==> config.mk <==
export PLATFORM = asap7
export DESIGN_NAME = dual_rail_sync_join_flat
export DESIGN_NICKNAME = d
export VERILOG_FILES = /design/src/rtl/dual_rail_sync_join_if.sv /design/src/rtl/dual_rail_sync_join.sv /design/src/flat_wrapper.sv
export SDC_FILE = /design/constraint.sdc
export NUM_CORES = 1
export LEC_CHECK = 0
export ABC_AREA = 0
export ABC_CLOCK_PERIOD_IN_PS = 590
export BUFFER_PORTS_ARGS = -buffer_cell BUFx3_ASAP7_75t_R
export CAP_MARGIN = 15
export CORE_ASPECT_RATIO = 0.7
export CORE_MARGIN = 1
export CORE_UTILIZATION = 55
export CORNER = TC
export CTS_BUF_LIST = BUFx2_ASAP7_75t_R BUFx4_ASAP7_75t_R BUFx8_ASAP7_75t_R
export DETAILED_ROUTE_END_ITERATION = 8
export PLACE_DENSITY = 0.79
export SLEW_MARGIN = 20
export SYNTH_ARGS = -nofsm -noshare
export SYNTH_HDL_FRONTEND = slang
export SYNTH_SLANG_ARGS = --single-unit
export TNS_END_PERCENT = 30
==> constraint.sdc <==
# times in ps, capacitances in fF
create_clock -name clk_i -period 590 [get_ports clk_i]
set_clock_uncertainty 5 [all_clocks]
set_input_delay 177 -clock clk_i [delete_from_list [all_inputs] [get_ports clk_i]]
set_output_delay 177 -clock clk_i [all_outputs]
set_load 2 [all_outputs]
==> src/rtl/dual_rail_sync_join_if.sv <==
// Handshake bundle for the dual-rail to valid/ready join.
// master: environment side; slave: the join itself.
interface dual_rail_sync_join_if #(
  parameter int NCH   = 3,
  parameter int WIDTH = 16
);
  logic [2*NCH*WIDTH-1:0] data_i;
  logic [NCH-1:0]         ack_o;
  logic [NCH-1:0]         ch_en_i;
  logic [NCH*WIDTH-1:0]   out_data_o;
  logic [NCH-1:0]         out_mask_o;
  logic                   out_valid_o;
  logic                   out_ready_i;
  logic                   err_o;
  logic                   err_clr_i;

  modport master (
    output data_i,
    output ch_en_i,
    output out_ready_i,
    output err_clr_i,
    input  ack_o,
    input  out_data_o,
    input  out_mask_o,
    input  out_valid_o,
    input  err_o
  );

  modport slave (
    input  data_i,
    input  ch_en_i,
    input  out_ready_i,
    input  err_clr_i,
    output ack_o,
    output out_data_o,
    output out_mask_o,
    output out_valid_o,
    output err_o
  );
endinterface

==> src/rtl/dual_rail_sync_join.sv <==
// N-channel four-phase dual-rail join into one valid/ready word.
// Each channel is synchronised, completion-detected and held.
module dual_rail_sync_join #(
  parameter int NCH         = 3,
  parameter int WIDTH       = 16,
  parameter int SYNC_STAGES = 2
) (
  input  logic                 clk_i,
  input  logic                 rst_ni,
  dual_rail_sync_join_if.slave bus
);

  localparam int DW = 2*NCH*WIDTH;

  typedef enum logic [1:0] {
    EMPTY,
    HELD,
    RTZ,
    DRAIN
  } ch_state_e;

  logic [DW-1:0]        sync_q [SYNC_STAGES];
  logic [DW-1:0]        rails;
  logic [NCH-1:0]       comp;
  logic [NCH-1:0]       spc;
  logic [NCH-1:0]       bad;
  logic [NCH*WIDTH-1:0] trail;

  ch_state_e            state_q [NCH];
  ch_state_e            state_d [NCH];
  logic [NCH*WIDTH-1:0] hold_q;
  logic [NCH*WIDTH-1:0] hold_d;
  logic [NCH-1:0]       en_q;
  logic [NCH-1:0]       en_d;
  logic                 err_q;
  logic                 err_d;

  logic                 all_empty;
  logic                 full;
  logic                 valid;
  logic                 fire;

  always_ff @(posedge clk_i or negedge rst_ni) begin
    if (!rst_ni) begin
      for (int i = 0; i < SYNC_STAGES; i++)
        sync_q[i] <= '0;
    end else begin
      sync_q[0] <= bus.data_i;
      for (int i = 1; i < SYNC_STAGES; i++)
        sync_q[i] <= sync_q[i-1];
    end
  end

  assign rails = sync_q[SYNC_STAGES-1];

  // rails are {t,f}; t alone is the single-rail value
  always_comb begin
    comp  = '1;
    spc   = '1;
    bad   = '0;
    trail = '0;
    for (int c = 0; c < NCH; c++) begin
      for (int b = 0; b < WIDTH; b++) begin
        comp[c] &= rails[2*(c*WIDTH+b)+1]
                 ^ rails[2*(c*WIDTH+b)];
        spc[c]  &= ~(rails[2*(c*WIDTH+b)+1]
                 | rails[2*(c*WIDTH+b)]);
        bad[c]  |= rails[2*(c*WIDTH+b)+1]
                 & rails[2*(c*WIDTH+b)];
        trail[c*WIDTH+b] = rails[2*(c*WIDTH+b)+1];
      end
    end
  end

  always_comb begin
    all_empty = 1'b1;
    full      = 1'b1;
    for (int c = 0; c < NCH; c++) begin
      if (state_q[c] != EMPTY)
        all_empty = 1'b0;
      if (en_q[c] && !(state_q[c] == HELD ||
                       state_q[c] == RTZ))
        full = 1'b0;
    end
    valid = (en_q != '0) && full;
    fire  = valid && bus.out_ready_i;
  end

  always_comb begin
    state_d = state_q;
    hold_d  = hold_q;
    en_d    = all_empty ? bus.ch_en_i : en_q;
    err_d   = (|(bad & en_q)) |
              (err_q & ~bus.err_clr_i);
    for (int c = 0; c < NCH; c++) begin
      if (!en_q[c]) begin
        state_d[c] = EMPTY;
      end else begin
        unique case (state_q[c])
          EMPTY: if (comp[c]) begin
            state_d[c] = HELD;
            hold_d[c*WIDTH +: WIDTH] =
              trail[c*WIDTH +: WIDTH];
          end
          HELD: begin
            if (fire && spc[c])
              state_d[c] = EMPTY;
            else if (fire)
              state_d[c] = DRAIN;
            else if (spc[c])
              state_d[c] = RTZ;
          end
          RTZ:   if (fire)   state_d[c] = EMPTY;
          DRAIN: if (spc[c]) state_d[c] = EMPTY;
          default: state_d[c] = EMPTY;
        endcase
      end
    end
  end

  always_ff @(posedge clk_i or negedge rst_ni) begin
    if (!rst_ni) begin
      for (int c = 0; c < NCH; c++)
        state_q[c] <= EMPTY;
      hold_q <= '0;
      en_q   <= '0;
      err_q  <= 1'b0;
    end else begin
      for (int c = 0; c < NCH; c++)
        state_q[c] <= state_d[c];
      hold_q <= hold_d;
      en_q   <= en_d;
      err_q  <= err_d;
    end
  end

  always_comb begin
    bus.ack_o      = '0;
    bus.out_data_o = '0;
    for (int c = 0; c < NCH; c++) begin
      bus.ack_o[c] = (state_q[c] == HELD) ||
                     (state_q[c] == DRAIN);
      if (en_q[c])
        bus.out_data_o[c*WIDTH +: WIDTH] =
          hold_q[c*WIDTH +: WIDTH];
    end
  end

  assign bus.out_mask_o  = en_q;
  assign bus.out_valid_o = valid;
  assign bus.err_o       = err_q;

endmodule

==> src/flat_wrapper.sv <==
// flat-port wrapper written by rule: the top's interface ports become plain ports
module dual_rail_sync_join_flat 
#(
  parameter int NCH         = 3,
  parameter int WIDTH       = 16,
  parameter int SYNC_STAGES = 2
)
  (clk_i, rst_ni, bus_data_i, bus_ch_en_i, bus_out_ready_i, bus_err_clr_i, bus_ack_o, bus_out_data_o, bus_out_mask_o, bus_out_valid_o, bus_err_o);
  dual_rail_sync_join_if #(.NCH(NCH), .WIDTH(WIDTH)) bus_i ();
  input  logic clk_i;
  input  logic rst_ni;
  input wire logic [$bits(bus_i.data_i)-1:0] bus_data_i;
  input wire logic [$bits(bus_i.ch_en_i)-1:0] bus_ch_en_i;
  input wire logic [$bits(bus_i.out_ready_i)-1:0] bus_out_ready_i;
  input wire logic [$bits(bus_i.err_clr_i)-1:0] bus_err_clr_i;
  output wire logic [$bits(bus_i.ack_o)-1:0] bus_ack_o;
  output wire logic [$bits(bus_i.out_data_o)-1:0] bus_out_data_o;
  output wire logic [$bits(bus_i.out_mask_o)-1:0] bus_out_mask_o;
  output wire logic [$bits(bus_i.out_valid_o)-1:0] bus_out_valid_o;
  output wire logic [$bits(bus_i.err_o)-1:0] bus_err_o;
  assign bus_i.data_i = bus_data_i;
  assign bus_i.ch_en_i = bus_ch_en_i;
  assign bus_i.out_ready_i = bus_out_ready_i;
  assign bus_i.err_clr_i = bus_err_clr_i;
  assign bus_ack_o = bus_i.ack_o;
  assign bus_out_data_o = bus_i.out_data_o;
  assign bus_out_mask_o = bus_i.out_mask_o;
  assign bus_out_valid_o = bus_i.out_valid_o;
  assign bus_err_o = bus_i.err_o;
  dual_rail_sync_join #(.NCH(NCH), .WIDTH(WIDTH), .SYNC_STAGES(SYNC_STAGES)) u_core (.clk_i(clk_i), .rst_ni(rst_ni), .bus(bus_i));
endmodule
==> run_results.csv, run 1 <==
group,metric,value,unit
power_and_ir_drop,seq_power_share,48.1,%
floorplanning,row_count,49,
drt,dr.pass1.iters,4,
synth,async_flop_share,100,%
floorplanning,fp.dieH,15.3,um
setup_path,cp_data_required_time,408,ps
synth,synth-xor-area-share,0.345,%
setup_path,slowest_stage,"DFFASRHQNx1",
setup_path,critical_path.max_fanout,21,
grt,grt_start_max_net_pins,106,
setup_path,cp_common_cell,"BUFx3",
hold_path,hold_path.class,"register to register",
drt,wl_per_cell,1.80,um
power_and_ir_drop,power_density,4850,mW/mm^2
setup_path,cp_num_buf_inv,3,
sta,holdWs,35.8,ps
sta,period_share,85.5,%
finish,multi_input_area,33.0,sq um
power_and_ir_drop,ir_drop,1.51,mV
cts,cts-root-buf,"BUFx4",
cts,cts_made_buffers,27,
synth,avgSynthCellArea,0.176,sq um
setup_path,path_class,"register to output pin",
floorplanning,dieArea,322,sq um
finish,final_util,68.9,%
grt,grt_pass1_vias,7747,
sta,worst_pin_slew,115,ps
sta,rsz0062_at_grt,"false",
finish,nNetsFinal,1312,
setup_path,cp_cell_sequence,"BUFx3 -> INVx2 -> AOI22x1 -> OA211x2 -> BUFx3",
place,place_ws,192,ps
power_and_ir_drop,pwr-share-comb,8.4,%
drt,detail-route-antenna-nets,0,
synth,synth-seq-area-share,68.0,%
drt,drc,0,
sta,relSlewSlack,63.9,%
synth,synth_seq_cells,250,
finish,register_area,94.8,sq um
grt,grt_first_pass_wirelength,3740,um
cts,cts_setup_buffers,0,
setup_path,crit_path_max_incr_delay,55,ps
finish,fill_cells,1274,
cts,clock_path_buffers,3,
cts,cts_tree,"built",
setup_path,cp_data_arrival_time,322,ps
place,portBuffers,158,
floorplanning,start_util,55.5,%
sta,setup_tns,0,ps
cts,path_clk_slew,16,ps
setup_path,cp-end-kind,"output pin",
cts,clock-sinks,250,
sta,min_period,504,ps
power_and_ir_drop,cellLeakagePower,111,nW
finish,drive_gt1_share,23.4,%
drt,drt-total-wl,2390,um
place,hpwl,1830,um
run,maxCapViolations,0,
drt,via_per_inst,6.35,
cts,clock_latency,101,ps
drt,first_iter_violations,368,
sta,worst_slack,85.7,ps
finish,fin_cells,1327,
power_and_ir_drop,pwr-share-clk,43.4,%
status,outcome,"completed",
floorplanning,core_area,251,sq um
setup_path,critPathTopFamily,"buffers and inverters",
sta,max_freq,1980,MHz
grt,grt-ovfl-total,0,
finish,n_antenna_cell,0,
synth,synth_fa_ha_area_share,0,%
synth,synth_comb_area_leader,"simple AND/OR/NAND/NOR gates",
cts,ctsResizeCount,0,
synth,ys.flop_type,"DFFASRHQNx1",
place,place.gp.congestion,0.567,
sta,hold_viol_final,0,
synth,synth-compound-area-share,9.27,%
synth,yosys.area_share.simple,14.1,%
floorplanning,num_io_pins,159,
synth,synth_warnings,1,
finish,syn2layout_area_growth,24.0,%
drt,via_count,8424,
floorplanning,die_w,21.0,um
power_and_ir_drop,p_sw,0.223,mW
power_and_ir_drop,sw_frac_of_total,26.7,%
sta,setup_viol,0,
synth,yosysUniqueCellTypes,32,
synth,synth_area,139,sq um
setup_path,cp-start-kind,"register",
cts,htree_num_levels,1,
sta,slew_violations,0,
place,dpl.cell_count,1277,
grt,grt_usage,9.00,%
power_and_ir_drop,internal_power,0.614,mW
synth,synthCells,791,
cts,cts-hold-fix-buffers,0,
-- cell families after synthesis --
kind of cell              count (synthesis)
buffers and inverters                   241
AOI/OAI and AO/OA                       108
and+or+nand+nor                         188
xor gates and xnor gates                  3
other                                     1
DFF                                     250
-- path summary, 6_finish.rpt --
| path | cells past startpoint | to | slack, ps | from |
|---|---|---|---|---|
| worst min-delay path | 1 | u_core.rails[26] | 36 | u_core.sync_q[122] |
| min in group asynchronous | 1 | u_core.hold_q[44] | 67 | rst_ni |
| max in group asynchronous | 3 | u_core.sync_q[175] | 359 | rst_ni |
| worst min register to register | 1 | u_core.rails[26] | 36 | u_core.sync_q[122] |
| worst max register to register | 5 | u_core.hold_q[11] | 252 | u_core.rails[27] |
| worst max-delay path | 5 | bus_out_valid_o | 86 | u_core.bus.out_mask_o[2] |
-- power by group through the flow --
stage | clock (mW) | combinational [mW] | sequential, mW
floorplan | 0 | 0.0394 | 0.409
global placement | 0 | 0.0682 | 0.411
detailed placement | 0 | 0.0688 | 0.412
CTS | 0.368 | 0.0689 | 0.403
global route | 0.385 | 0.0750 | 0.404
finish | 0.364 | 0.0705 | 0.403
-- sequential cells by signal, indices dropped and copies added, names as in the netlist --
signal                 flops
u_core.bus.out_mask_o      3
u_core.rails              96
u_core.sync_q             96
u_core.bus.err_o           1
u_core.hold_q             48
u_core.state_q             6
-- worst register-to-register path, stage by stage, from the launching register on --
cell	delay (ps)
DFFASRHQNx1	81
AO22x1	38
OR4x1	44
NOR3x1	18
AND5x1	87
OA21x2	42
-- per-stage QoR --
stage | power [mW] | cell area, sq um
6_report | 0.838 | 173
5_1_grt | 0.864 | 173
4_1_cts | 0.840 | 172
3_5_place_dp | 0.480 | 166
3_3_place_gp | 0.480 | 166
2_1_floorplan | 0.448 | 150
-- synthesized netlist by cell type, types with 2 or more instances --
cell type,n,share of area [%]
BUFx2,22,1.2
OA21x2,54,4.0
INVx1,214,6.7
AND4x1,26,1.9
AND2x2,6,0.38
NAND2x1,5,0.31
AO221x1,11,1.2
OR5x1,50,4.2
AO22x1,18,1.7
AND5x1,11,0.92
OAI22x1,18,1.9
OR3x1,9,0.57
NOR3x1,9,1.0
NOR2x1,57,3.6
OR2x2,4,0.25
OR4x1,4,0.29
XNOR2x2,2,0.23
AND3x1,3,0.19
BUFx3,3,0.19
AO21x1,3,0.19
OA211x2,2,0.17
DFFASRHQNx1,250,68
-- layout by cell type, fill, tap and decap left out, drive strengths merged, types with 10 or more instances in the layout --
master	n
OR5	50
DFFASRHQN	250
AND4	27
AO22	18
TIEHI	250
OA21	54
BUF	209
OR3	10
NOR2	57
INV	221
OAI22	18
AO221	11
AND5	12
-- cell type report --
type	count	share of cell area (%)
flip-flops and latches	250	54.9
repair buffers	166	8.71
clock inverters	6	0.245
multi-input cells	299	19.1
tie cells	250	6.33
inverters	215	5.45
well taps	98	1.65
clock buffers	43	3.64
-- layer usage --
layer / share of wire [%] / global-route usage (%) / wire (um)
M7: 0 / 0 / 0
M6: 0 / 0 / 0
M5: 5.4 / 2.75 / 129
M3: 47 / 17.3 / 1120
M4: 12 / 2.61 / 289
M2: 35 / 22.1 / 848
Note: power is estimated with default switching activity, not from simulation.
==> run 2: changes to the inputs <==
- ABC_CLOCK_PERIOD_IN_PS: 590 -> 560
- clock period: 590 -> 560 ps (I/O delays scaled with it)
==> run_results.csv, run 2 (synthesis results as in run 1) <==
group,metric,value,unit
status,outcome,"completed",
setup_path,critical_path.max_fanout,21,
floorplanning,fp.dieH,15.3,um
finish,drive_gt1_share,23.2,%
power_and_ir_drop,power_density,5180,mW/mm^2
cts,ctsResizeCount,0,
cts,htree_num_levels,1,
setup_path,cp_cell_sequence,"BUFx3 -> INVx1 -> AOI22x1 -> OA211x2 -> BUFx3",
cts,path_clk_slew,17,ps
floorplanning,start_util,55.5,%
power_and_ir_drop,ir_drop,1.73,mV
place,place.gp.congestion,0.576,
drt,drt-total-wl,2380,um
floorplanning,dieArea,322,sq um
sta,relSlewSlack,38.7,%
setup_path,slowest_stage,"INVx1",
finish,register_area,94.8,sq um
floorplanning,row_count,49,
sta,period_share,93.4,%
sta,rsz0062_at_grt,"false",
place,portBuffers,158,
hold_path,hold_path.class,"register to register",
cts,clock-sinks,250,
power_and_ir_drop,cellLeakagePower,110,nW
finish,fin_cells,1324,
setup_path,cp-end-kind,"output pin",
sta,max_freq,1910,MHz
place,hpwl,1840,um
floorplanning,num_io_pins,159,
setup_path,r2r-end,"u_core.hold_q[40]",
finish,n_antenna_cell,0,
grt,grt_pass1_vias,7875,
cts,cts_made_buffers,27,
finish,nNetsFinal,1310,
drt,via_per_inst,6.31,
setup_path,path_class,"register to output pin",
power_and_ir_drop,power,0.894,mW
setup_path,cp_data_arrival_time,350,ps
sta,setup_viol,0,
grt,grt_first_pass_wirelength,3780,um
sta,hold_viol_final,0,
drt,first_iter_violations,287,
drt,detail-route-antenna-nets,0,
drt,wl_per_cell,1.80,um
place,dpl.cell_count,1276,
drt,dr.pass1.iters,3,
sta,min_period,523,ps
cts,clock_path_buffers,3,
finish,syn2layout_area_growth,23.9,%
setup_path,critPathTopFamily,"buffers and inverters",
cts,cts_setup_buffers,0,
hold_path,hold_start,"u_core.sync_q[167]",
drt,drc,0,
hold_path,hold_end,"u_core.rails[71]",
sta,slew_violations,0,
grt,grt_start_max_net_pins,89,
run,maxCapViolations,0,
drt,via_count,8356,
setup_path,r2r_setup_slack,225,ps
floorplanning,core_area,251,sq um
finish,fill_cells,1227,
cts,cts-root-buf,"BUFx4",
hold_path,min_path_cells,1,
finish,multi_input_area,33.0,sq um
setup_path,worstReg2RegStart,"u_core.rails[93]",
setup_path,cp-start-kind,"register",
cts,cts-hold-fix-buffers,0,
setup_path,reg2regPathDepth,5,
cts,cts_tree,"built",
sta,setup_tns,0,ps
finish,final_cell_mix,"DFFASRHQNx1, TIEHIx1, INVx1, BUFx3, NOR2x1",
setup_path,cp_num_buf_inv,3,
cts,clock_latency,101,ps
setup_path,cp_common_cell,"BUFx3",
grt,grt_usage,9.05,%
setup_path,cp_data_required_time,387,ps
floorplanning,die_w,21.0,um
setup_path,crit_path_max_incr_delay,56,ps
grt,grt-ovfl-total,0,
sta,worst_pin_slew,196,ps
## run 2: cell types whose count changed in the layout (fill, tap and decap cells not counted)
cell,delta
BUFx2,-3
BUFx24,-1
BUFx3,-2
BUFx6f,+1
BUFx8,+3
INVx2,-1
## run 2: where the power goes
| group | internal [mW] | switching [mW] | total, mW |
|---|---|---|---|
| sequential | 0.409 | 0.0159 | 0.425 |
| combinational | 0.0271 | 0.0458 | 0.0729 |
| clock | 0.222 | 0.173 | 0.396 |
## run 2: stage by stage
stage | area (sq um) | setup WS, ps | utilization (%) | hold slack [ps]
after global routing | 173 | 19.8 | 68.8 | 37.3
after global placement | 166 | 147 | 66.0 | 41.8
after CTS | 173 | 36.3 | 68.8 | 36.0
final | 173 | 37.1 | 68.8 | 34.0
after detailed placement | 166 | 144 | 66.0 | 41.9
after floorplan | 150 | 190 | - | 41.6
## run 2: worst max path at each step
stage               slack (ps)                startpoint  cells after the start               to
detailed placement         144  u_core.bus.out_mask_o[1]                      5  bus_out_valid_o
finish                      37  u_core.bus.out_mask_o[1]                      5  bus_out_valid_o
global route                20  u_core.bus.out_mask_o[1]                      5  bus_out_valid_o
global placement           147  u_core.bus.out_mask_o[1]                      5  bus_out_valid_o
CTS                         36  u_core.bus.out_mask_o[1]                      5  bus_out_valid_o
floorplan                  190  u_core.bus.out_mask_o[2]                      4  bus_out_valid_o
## run 2: metal layers
layer,part of all wire (%),track usage [%],routed length [um],up-vias
M4,11,2.63,252,139
M2,36,21.8,869,4515
M7,0,0,0,-
M6,0,0,0,0
M3,48,18.1,1150,531
M5,4.8,2.32,114,0
M1,-,-,-,3171
## run 2: area by class of cell
type | count | area share [%]
flip-flops and latches | 250 | 54.9
multi-input cells | 299 | 19.1
repair buffers | 164 | 8.45
tie cells | 250 | 6.34
inverters | 215 | 5.46
clock buffers | 43 | 3.82
well taps | 98 | 1.66
clock inverters | 5 | 0.211
==> run 3: changes to the inputs <==
- PLACE_DENSITY: 0.79 -> 0.85
==> run_results.csv, run 3 (synthesis results as in run 1) <==
group,metric,value,unit
status,outcome,"completed",
power_and_ir_drop,p_sw,0.234,mW
finish,fill_cells,1190,
floorplanning,start_util,55.5,%
power_and_ir_drop,power,0.883,mW
finish,syn2layout_area_growth,23.8,%
cts,cts_setup_buffers,0,
place,dpl.cell_count,1278,
grt,grt_usage,9.37,%
finish,drive_gt1_share,23.3,%
floorplanning,dieArea,322,sq um
power_and_ir_drop,pwr-share-clk,43.5,%
setup_path,cp_data_required_time,387,ps
sta,worst_slack,81.8,ps
cts,htree_num_levels,1,
cts,clock_path_buffers,3,
place,portBuffers,158,
power_and_ir_drop,ir_drop,1.67,mV
drt,drt-total-wl,2470,um
floorplanning,row_count,49,
cts,cts_made_buffers,27,
finish,final_cell_mix,"DFFASRHQNx1, TIEHIx1, INVx1, BUFx3, NOR2x1",
finish,n_antenna_cell,0,
setup_path,cp_data_arrival_time,305,ps
place,hpwl,1920,um
setup_path,cp-start-kind,"register",
drt,via_per_inst,6.48,
power_and_ir_drop,power_density,5120,mW/mm^2
cts,ctsResizeCount,0,
cts,clock-sinks,250,
drt,via_count,8586,
floorplanning,die_w,21.0,um
cts,cts_tree,"built",
grt,grt_first_pass_wirelength,3910,um
sta,max_freq,2090,MHz
grt,grt_start_max_net_pins,109,
floorplanning,core_area,251,sq um
sta,setup_viol,0,
sta,period_share,85.4,%
cts,clock_latency,99,ps
drt,first_iter_violations,416,
power_and_ir_drop,pwr-share-comb,8.4,%
sta,slew_violations,0,
drt,wl_per_cell,1.86,um
sta,worst_pin_slew,241,ps
hold_path,hold_path.class,"register to register",
setup_path,critical_path.max_fanout,8,
drt,drc,0,
floorplanning,num_io_pins,159,
setup_path,path_class,"register to output pin",
sta,min_period,478,ps
finish,nNetsFinal,1312,
cts,cts-root-buf,"BUFx4",
sta,setup_tns,0,ps
drt,detail-route-antenna-nets,0,
sta,relSlewSlack,24.8,%
power_and_ir_drop,internal_power,0.649,mW
grt,grt_pass1_vias,8023,
drt,dr.pass1.iters,4,
floorplanning,fp.dieH,15.3,um
setup_path,cp-end-kind,"output pin",
power_and_ir_drop,seq_power_share,48.1,%
sta,rsz0062_at_grt,"false",
grt,grt-ovfl-total,0,
finish,final_util,68.7,%
cts,cts-hold-fix-buffers,0,
power_and_ir_drop,sw_frac_of_total,26.5,%
cts,path_clk_slew,16,ps
finish,multi_input_area,33.0,sq um
power_and_ir_drop,cellLeakagePower,110,nW
run,maxCapViolations,0,
finish,fin_cells,1325,
finish,register_area,94.8,sq um
sta,hold_viol_final,0,
place,place_ws,184,ps
place,place.gp.congestion,0.573,
## run 3: per-layer routing
metal	global-route usage, %	wire length, um
M3	18.5	1200
M7	0	0
M2	22.1	851
M6	0	0
M5	2.87	125
M4	2.95	283
## run 3: area by class of cell
class,count,share of cell area [%]
sequential,250,55.0
inverter,215,5.46
tap,98,1.66
tie,250,6.34
clock buffer,42,3.66
clock inverter,5,0.211
multi-input combinational,299,19.2
timing repair buffer,166,8.53
## run 3: worst paths after layout
check                      slack, ps           endpoint  cells past startpoint               start
setup / recovery                  82    bus_out_valid_o                      4   u_core.state_q[0]
hold / removal                    35   u_core.rails[74]                      1  u_core.sync_q[170]
setup reg to reg                 231   u_core.hold_q[5]                      5     u_core.rails[3]
hold reg to reg                   35   u_core.rails[74]                      1  u_core.sync_q[170]
max in group asynchronous        324   u_core.rails[16]                      2              rst_ni
min in group asynchronous         76  u_core.hold_q[42]                      1              rst_ni
## run 3: critical path, cell delays in order (launching register included)
cell	delay, ps
DFFASRHQNx1	86
XNOR2x2	40
AOI22x1	16
OA211x2	45
BUFx3	21
## run 3: power by group through the flow
stage	Sequential [mW]	Combinational [mW]	Clock (mW)
floorplan	0.430	0.0415	0
global placement	0.433	0.0720	0
detailed placement	0.434	0.0730	0
CTS	0.425	0.0731	0.389
global route	0.426	0.0787	0.405
finish	0.425	0.0739	0.384
## run 3: through the flow
| stage | cell area, sq um | hold WS [ps] |
|---|---|---|
| 2_1_floorplan | 150 | 41.6 |
| 3_3_place_gp | 166 | 41.6 |
| 3_5_place_dp | 166 | 42.1 |
| 4_1_cts | 172 | 36.4 |
| 5_1_grt | 172 | 37.3 |
| 6_report | 172 | 35.5 |
